<file path="config.mk">
export PLATFORM = asap7
export DESIGN_NAME = count_monitor
export DESIGN_NICKNAME = d
export VERILOG_FILES = /design/src/rtl/count_monitor.sv
export SDC_FILE = /design/constraint.sdc
export NUM_CORES = 1
export LEC_CHECK = 0
export ABC_AREA = 0
export BUFFER_PORTS_ARGS = -buffer_cell BUFx2_ASAP7_75t_R
export CAP_MARGIN = 40
export CELL_PAD_IN_SITES_DETAIL_PLACEMENT = 1
export CELL_PAD_IN_SITES_GLOBAL_PLACEMENT = 1
export CORE_MARGIN = 2.5
export CORE_UTILIZATION = 46
export CORNER = TC
export DETAILED_ROUTE_END_ITERATION = 10
export GPL_TIMING_DRIVEN = 0
export PLACE_DENSITY = 0.89
export SLEW_MARGIN = 0
export SYNTH_ARGS = -nofsm -noshare
export SYNTH_HDL_FRONTEND = slang
export SYNTH_SLANG_ARGS = --single-unit
</file>
<file path="constraint.sdc">
# times in ps, capacitances in fF
create_clock -name gclk -period 320 [get_ports gclk]
set_clock_uncertainty 5 [all_clocks]
set_input_delay 64 -clock gclk [delete_from_list [all_inputs] [get_ports gclk]]
set_output_delay 64 -clock gclk [all_outputs]
set_load 0.5 [all_outputs]
</file>
<file path="src/rtl/count_monitor.sv">
// rtl/count_monitor.sv - debounced 4-bit count sequence monitor with serial hex display
module count_monitor #(
  parameter int STABLE_CYCLES = 4,
  parameter int SCLK_DIV      = 8,
  parameter int REFRESH       = 1024
) (
  input  logic       gclk,
  input  logic       reset,
  input  logic [3:0] dio_in,
  output logic       hex_sclk,
  output logic       hex_sdo,
  output logic       hex_latch,
  output logic [3:0] last_value,
  output logic       locked,
  output logic [7:0] error_count,
  output logic       err_pulse
);

  localparam logic [7:0]  STABLE_N     = 8'(STABLE_CYCLES);
  localparam logic [7:0]  DIV_LAST     = 8'(SCLK_DIV - 1);
  localparam logic [15:0] REFRESH_LAST = 16'(REFRESH - 1);

  typedef enum logic [1:0] {IDLE, SHIFT, LATCH} disp_state_t;

  logic [3:0]  sync1;
  logic [3:0]  s;
  logic [3:0]  candidate;
  logic [7:0]  stable_cnt;
  logic [7:0]  stable_next;
  logic        accept;
  logic        seq_err;

  disp_state_t state;
  disp_state_t state_next;
  logic [15:0] refresh_cnt;
  logic [7:0]  div_cnt;
  logic        phase;
  logic [3:0]  bit_cnt;
  logic [15:0] frame;
  logic        div_wrap;

  // stable_cnt saturates at STABLE_N so a held value is accepted only once
  always_comb begin
    stable_next = 8'd1;
    if (s == candidate) begin
      stable_next = (stable_cnt == STABLE_N) ? stable_cnt : stable_cnt + 8'd1;
    end
    accept  = (stable_next == STABLE_N) &&
              ((s != candidate) || (stable_cnt != STABLE_N)) &&
              (!locked || (s != last_value));
    seq_err = accept && locked && (s != last_value + 4'd1);
  end

  always_ff @(posedge gclk or negedge reset) begin
    if (!reset) begin
      sync1       <= 4'd0;
      s           <= 4'd0;
      candidate   <= 4'd0;
      stable_cnt  <= 8'd0;
      last_value  <= 4'd0;
      locked      <= 1'b0;
      error_count <= 8'd0;
      err_pulse   <= 1'b0;
    end else begin
      sync1      <= dio_in;
      s          <= sync1;
      candidate  <= s;
      stable_cnt <= stable_next;
      err_pulse  <= seq_err;
      if (accept) begin
        last_value <= s;
        locked     <= 1'b1;
      end
      if (seq_err && (error_count != 8'hFF)) begin
        error_count <= error_count + 8'd1;
      end
    end
  end

  always_ff @(posedge gclk or negedge reset) begin
    if (!reset) begin
      state <= IDLE;
    end else begin
      state <= state_next;
    end
  end

  always_comb begin
    state_next = state;
    div_wrap   = (div_cnt == DIV_LAST);
    case (state)
      IDLE:    if (refresh_cnt == REFRESH_LAST) state_next = SHIFT;
      SHIFT:   if (div_wrap && phase && (bit_cnt == 4'd15)) state_next = LATCH;
      LATCH:   if (div_wrap) state_next = IDLE;
      default: state_next = IDLE;
    endcase
    hex_sclk  = (state == SHIFT) && phase;
    hex_sdo   = (state == SHIFT) && frame[15];
    hex_latch = (state == LATCH);
  end

  // frame is shifted at the end of each high phase, so hex_sdo changes at the start of the low phase
  always_ff @(posedge gclk or negedge reset) begin
    if (!reset) begin
      refresh_cnt <= 16'd0;
      div_cnt     <= 8'd0;
      phase       <= 1'b0;
      bit_cnt     <= 4'd0;
      frame       <= 16'd0;
    end else begin
      case (state)
        IDLE: begin
          div_cnt <= 8'd0;
          phase   <= 1'b0;
          bit_cnt <= 4'd0;
          if (state_next == SHIFT) begin
            refresh_cnt <= 16'd0;
            frame       <= {last_value, locked, 3'b000, error_count};
          end else begin
            refresh_cnt <= refresh_cnt + 16'd1;
          end
        end
        SHIFT: begin
          if (div_wrap) begin
            div_cnt <= 8'd0;
            phase   <= ~phase;
            if (phase) begin
              bit_cnt <= bit_cnt + 4'd1;
              frame   <= {frame[14:0], 1'b0};
            end
          end else begin
            div_cnt <= div_cnt + 8'd1;
          end
        end
        LATCH: begin
          refresh_cnt <= 16'd0;
          div_cnt     <= div_wrap ? 8'd0 : div_cnt + 8'd1;
        end
        default: begin
          div_cnt <= 8'd0;
        end
      endcase
    end
  end

endmodule

</file>
==> impl_metrics.py, run 1 <==
metrics = {
    "run_status": {
        "status": "finished with violations",
        "violations": "setup timing",
    },
    "die": {
        "die_w_um": 16.7,
        "die_h_um": 16.7,
        "num_rows": 42,
        "io_pins": 23,
        "coreArea_um2": 132,
        "initial_core_util_pct": 47.5,
        "die_area_um2": 278,
    },
    "route": {
        "dr.pass1.iters": 3,
        "drt-vias-per-instance": 6.75,
        "ant_nets": 0,
        "wire_per_inst_um": 2.04,
        "first_iter_violations": 85,
        "drt_drc_violations_left": 0,
        "wirelength_um": 1350,
        "vias": 4467,
    },
    "final_layout": {
        "final_cell_mix": "DFFASRHQNx1 (81), TIEHIx1 (81), INVx1 (54), BUFx3 (45), AO21x1 (42)",
        "finalInstanceArea_um2": 77.1,
        "layout-drive-gt1-share_pct": 32.7,
        "post-route-util_pct": 58.5,
        "diodes": 0,
        "areaGrowthSynthToFinish_pct": 23.2,
        "final_nets": 581,
    },
    "synthesis": {
        "yosys_warnings": 1,
        "synth-main-ff-cell": "DFFASRHQNx1",
        "ys_seq_area_share_pct": 49.1,
        "ys_ff_latch": 81,
        "yosysUniqueCellTypes": 34,
        "synth_area_per_cell_um2": 0.151,
        "async_flop_share_pct": 100,
        "synthCells": 414,
        "syn-cell-area_um2": 62.6,
    },
    "pwr": {
        "seqPwrFrac_pct": 43.2,
        "p_sw_mw": 0.124,
        "powerDensity_mw_per_mm2": 5480,
        "ir_drop_mv": 1.91,
        "p_int_mw": 0.298,
        "combPwrFrac_pct": 9.1,
        "p_leak_nw": 67.2,
        "switching_share_pct": 29.5,
        "clockPowerShare_pct": 47.7,
    },
    "worst_setup_path": {
        "endpoint_kind": "register",
        "cp-start-kind": "register",
        "rr_worst_depth": 7,
        "arrival_ps": 381,
        "max_stage_delay_ps": 73,
        "reg2reg_slack_ps": -17,
        "worst-path-max-fanout": 8,
        "cp.depth": 7,
        "critical_path_buf_inv_count": 1,
        "startpoint": "stable_cnt[1]$_DFF_PN0_",
        "slowest_stage": "DFFASRHQNx1",
        "cp_cell_sequence": "BUFx3 > OR4x1 > XNOR2x2 > AND5x2 > NAND3x2 > OR4x1 > XNOR2x2",
        "required_ps": 363,
        "worstSetupPathType": "reg -> reg",
        "r2r_start": "stable_cnt[1]$_DFF_PN0_",
        "crit_family": "simple AND/OR/NAND/NOR gates",
        "endpoint": "error_count[1]$_DFFE_PN0P_",
        "reg2reg_to": "error_count[1]$_DFFE_PN0P_",
    },
    "clock_tree": {
        "cts_root_buffer": "BUFx4",
        "htree_levels": 3,
        "cts_buffers": 9,
        "cts_sinks": 81,
        "clockBufferDepth": 2,
        "clock_latency_ps": 65,
        "cts.clk_slew.worst_paths_ps": 24,
        "tritoncts": "built",
    },
    "timing": {
        "hold_viol": 0,
        "slew_headroom_pct": 73.0,
        "setup_ws_ps": -17.4,
        "fin_crit_sh_pct": 105,
        "slew_violations": 0,
        "worst_pin_slew_ps": 86.3,
        "min_period_ps": 337,
        "fmax_mhz": 2960,
        "setup_violations": 11,
        "rsz0062_at_grt": "yes",
    },
    "global_routing": {
        "grt_pass1_wl_um": 2120,
        "grt_use_total_pct": 5.75,
        "grt_max_degree": 32,
        "grt_pass1_vias": 4248,
        "grt_overflow": 0,
    },
    "min_path": {
        "hold_depth": 2,
        "min_path_type": "in -> reg",
    },
    "flow_run": {
        "maxCapViolCount": 0,
    },
    "placed_design": {
        "dp.final_hpwl_um": 880,
        "postPlaceCellArea_um2": 70.8,
        "pre_cts_ws_ps": -24.7,
        "gp_congestion": 0.564,
        "io_buffers": 22,
    },
}
==> metrics by stage <==
step                hold slack [ps]  cells  setup TNS [ps]  power, mW
global route                   4.65    662            -188      0.436
floorplan                      37.8    494               0      0.210
detailed placement             42.8    602            -316      0.221
finish                         10.6    662            -114      0.422
CTS                            7.82    650           -63.7      0.422
global placement               42.0    600            -192      0.218
==> state kept, by name, indices dropped and copies added, names as in the netlist <==
register and cells:
div_cnt 8, stable_cnt 8, sync1 4, frame 16, candidate 4, locked 1, last_value 4, err_pulse 1
refresh_cnt 16, state 2, error_count 8, s 4, phase 1, bit_cnt 4
==> routing by layer <==
metal | GRT usage [%] | wire length, um | up-vias
M7 | 0 | 0 | -
M6 | 0 | 0 | 0
M5 | 1.60 | 23 | 0
M4 | 1.29 | 100 | 24
M3 | 12.2 | 723 | 216
M2 | 12.6 | 506 | 2576
M1 | - | - | 1651
==> cells by family after synthesis <==
family	share of synthesized area (%)
buffers and inverters	6.64
XOR/XNOR	6.66
flip-flops	49.1
AO/OA/AOI/OAI	16.9
other	0.0699
AND/OR/NAND/NOR	20.7
==> how the worst min path moves through the flow <==
| stage | endpoint | slack (ps) | from |
|---|---|---|---|
| after global routing | sync1[1]$_DFF_PN0_ | 5 | dio_in[1] |
| after CTS | sync1[3]$_DFF_PN0_ | 8 | dio_in[3] |
| final | sync1[1]$_DFF_PN0_ | 11 | dio_in[1] |
| after detailed placement | s[2]$_DFF_PN0_ | 43 | sync1[2]$_DFF_PN0_ |
| after global placement | s[0]$_DFF_PN0_ | 42 | sync1[0]$_DFF_PN0_ |
| after floorplan | bit_cnt[0]$_DFFE_PN0P_ | 38 | reset |
==> final cells by class <==
| cell class | instances | area (um^2) |
|---|---|---|
| buffer | 16 | 1.79 |
| sequential | 81 | 30.7 |
| timing repair buffer | 72 | 6.44 |
| tie | 81 | 3.54 |
| fill | 884 | 54.6 |
| tap | 84 | 2.45 |
| clock inverter | 1 | 0.0729 |
| clock buffer | 13 | 1.71 |
| inverter | 55 | 2.42 |
| multi-input combinational | 259 | 27.9 |
==> worst reg2reg max path, delay by kind of cell (launching register included) <==
| family | cells | stage delay (ps) |
|---|---|---|
| AND/OR/NAND/NOR | 4 | 147 |
| buffers and inverters | 1 | 30 |
| XOR/XNOR | 2 | 67 |
| flip-flops | 1 | 73 |
==> cells in the mapped netlist, types with 2 or more instances <==
master / number / area share, %
AND5x1: 3 / 0.56
OR3x1: 24 / 3.4
OAI21x1: 19 / 3.5
NOR2x1: 13 / 1.8
OR4x1: 10 / 1.6
AOI21x1: 2 / 0.37
BUFx3: 2 / 0.28
AND3x1: 18 / 2.5
BUFx6f: 5 / 1.2
NAND2x1: 21 / 2.9
BUFx2: 10 / 1.2
OA211x2: 14 / 2.6
AND4x1: 8 / 1.3
INVx1: 55 / 3.8
AO32x1: 2 / 0.37
AND2x2: 13 / 1.8
OR5x1: 8 / 1.5
AO21x1: 42 / 5.9
XNOR2x2: 14 / 3.6
DFFASRHQNx1: 81 / 49
NOR3x1: 2 / 0.51
NAND3x1: 2 / 0.51
OR2x2: 6 / 0.84
OA21x2: 19 / 3.1
XOR2x2: 12 / 3.1
==> timing repair <==
item / in CTS / in global routing
hold endpoints to repair: 18 / 0
setup buffers: 28 / 14
pin swaps: 15 / 15
endpoints found under the setup margin: 30 / 22
gates resized for setup: 13 / 5
cloned: 1 / 0
hold buffers: 5 / 0
==> power by group through the flow <==
stage               Clock, mW  Sequential [mW]  Combinational [mW]
global route            0.212            0.183              0.0406
global placement            0            0.189              0.0296
finish                  0.201            0.182              0.0384
floorplan                   0            0.188              0.0216
detailed placement          0            0.189              0.0327
CTS                     0.203            0.182              0.0367
(Power assumes the default switching activity.)
==> inputs of run 2 (changes only) <==
Settings changed: CTS_CLUSTER_SIZE set to 24, PLACE_DENSITY 0.89 to 0.86, SKIP_LAST_GASP set to 1.
==> run 2 against run 1 <==
The run still ends with setup timing unresolved. Critical path type unchanged. Die area unchanged. Largest cell class unchanged. Global-route usage increased by 0.11 points. Sequential power about the same.
==> impl_metrics.py, run 2 (synthesis results as in run 1) <==
metrics = {
    "timing": {
        "min_period_ps": 338,
        "fmax_mhz": 2960,
        "rsz0062_at_grt": "yes",
        "worst_pin_slew_ps": 128,
        "hold_viol": 0,
        "slew_headroom_pct": 60.0,
        "slew_violations": 0,
        "fin_crit_sh_pct": 105,
        "setup_violations": 11,
        "setup_ws_ps": -17.6,
        "setup_tns_ps": -89.4,
    },
    "clock_tree": {
        "tritoncts": "built",
        "clock_latency_ps": 65,
        "htree_levels": 3,
        "clockBufferDepth": 2,
        "cts.clk_slew.worst_paths_ps": 26,
        "cts_buffers": 9,
        "cts_root_buffer": "BUFx4",
        "cts_sinks": 81,
    },
    "worst_setup_path": {
        "endpoint_kind": "register",
        "required_ps": 362,
        "worstSetupPathType": "reg -> reg",
        "worst-path-max-fanout": 8,
        "arrival_ps": 380,
        "cp-start-kind": "register",
    },
    "final_layout": {
        "final_nets": 582,
        "areaGrowthSynthToFinish_pct": 23.1,
        "finalInstanceArea_um2": 77.1,
        "layout-drive-gt1-share_pct": 33.2,
        "diodes": 0,
        "n_fill_cell": 925,
        "final_cell_mix": "DFFASRHQNx1 (81), TIEHIx1 (81), INVx1 (54), BUFx3 (46), AO21x1 (42)",
        "biggestRegsByFlops": "frame (16), refresh_cnt (16)",
    },
    "pwr": {
        "p_leak_nw": 67.3,
        "powerDensity_mw_per_mm2": 5180,
        "ir_drop_mv": 2.01,
    },
    "die": {
        "die_h_um": 16.7,
        "initial_core_util_pct": 47.5,
        "die_area_um2": 278,
        "die_w_um": 16.7,
        "coreArea_um2": 132,
        "num_rows": 42,
        "io_pins": 23,
    },
    "route": {
        "dr.pass1.iters": 4,
        "wire_per_inst_um": 2.10,
        "drt-vias-per-instance": 6.86,
        "route.m3.wl_um": 735,
        "wirelength_um": 1390,
        "vias": 4545,
        "first_iter_violations": 124,
        "drt_drc_violations_left": 0,
        "wl_m4_um": 110,
        "wl_m2_um": 517,
        "ant_nets": 0,
    },
    "placed_design": {
        "pre_cts_ws_ps": -22.2,
        "postPlaceCellArea_um2": 70.6,
        "io_buffers": 22,
        "dp.final_hpwl_um": 879,
        "gp_congestion": 0.555,
    },
    "global_routing": {
        "grt_max_degree": 46,
        "grt_overflow": 0,
        "grt_pass1_wl_um": 2140,
        "grt_pass1_vias": 4248,
        "grt_use_total_pct": 5.86,
    },
    "flow_run": {
        "maxCapViolCount": 0,
    },
    "run_status": {
        "status": "finished with violations",
        "violations": "setup timing",
    },
    "min_path": {
        "min_path_type": "in -> async",
    },
}
-- run 2: cell types whose count changed in the layout (fill, tap and decap cells not counted), moves of 2 or more --
| cell | before | now |
|---|---|---|
| BUFx6f | 8 | 10 |
| BUFx10 | 3 | 0 |
| BUFx2 | 31 | 33 |
| BUFx16f | 2 | 0 |
-- run 2: metrics by stage --
step	std cells	power [mW]	hold slack, ps	util, %
after floorplan	494	0.210	37.8	-
after global routing	663	0.414	1.92	58.5
final	663	0.399	1.52	58.5
after detailed placement	601	0.221	42.6	53.6
after global placement	600	0.218	41.9	53.3
after CTS	653	0.398	5.64	57.4
-- run 2: worst paths after layout --
path / startpoint / to / slack [ps] / cells after the start
worst max-delay path: stable_cnt[3]$_DFF_PN0_ / error_count[1]$_DFFE_PN0P_ / -18 / 7
worst min-delay path: reset / stable_cnt[0]$_DFF_PN0_ / 2 / 1
worst max register to register: stable_cnt[3]$_DFF_PN0_ / error_count[1]$_DFFE_PN0P_ / -18 / 7
worst min register to register: sync1[1]$_DFF_PN0_ / s[1]$_DFF_PN0_ / 42 / 1
max in group asynchronous: reset / refresh_cnt[3]$_DFFE_PN0P_ / 207 / 2
min in group gclk: dio_in[3] / sync1[3]$_DFF_PN0_ / 12 / 2
-- run 2: where the power goes --
| group | internal [mW] | total, mW | switching [mW] |
|---|---|---|---|
| combinational | 0.0166 | 0.0391 | 0.0224 |
| sequential | 0.180 | 0.182 | 0.00265 |
| clock | 0.0806 | 0.177 | 0.0967 |
| total | 0.277 | 0.399 | 0.122 |
-- run 2: layer usage --
metal	track usage, %	vias to the layer above	share of wire [%]
M2	12.9	2621	37
M5	1.92	0	2.1
M6	0	0	0
M1	-	1653	-
M3	12.3	243	53
M4	1.22	28	7.9
M7	0	-	0
-- run 2: what timing repair did --
item,in CTS,in global routing
cloned,1,0
setup buffers,33,11
hold buffers,4,0
endpoints found under the hold margin,4,0
setup endpoints to repair,28,21
gates resized for setup,9,14
pin swaps,17,11
-- run 2: critical path, stage by stage, from the launching register on --
cell         delay [ps]
DFFASRHQNx1          72
BUFx3                30
OR4x1                43
XNOR2x2              34
AND5x2               37
NAND3x2              22
OR4x1                43
XNOR2x2              31
-- run 2: layout make-up --
class | instances | area, um^2 | area share, %
tap | 84 | 2.45 | 3.18
inverter | 55 | 2.42 | 3.14
timing repair buffer | 72 | 6.49 | 8.42
tie | 81 | 3.54 | 4.60
sequential | 81 | 30.7 | 39.8
clock buffer | 14 | 1.49 | 1.93
multi-input combinational | 259 | 28.1 | 36.5
buffer | 17 | 1.85 | 2.40
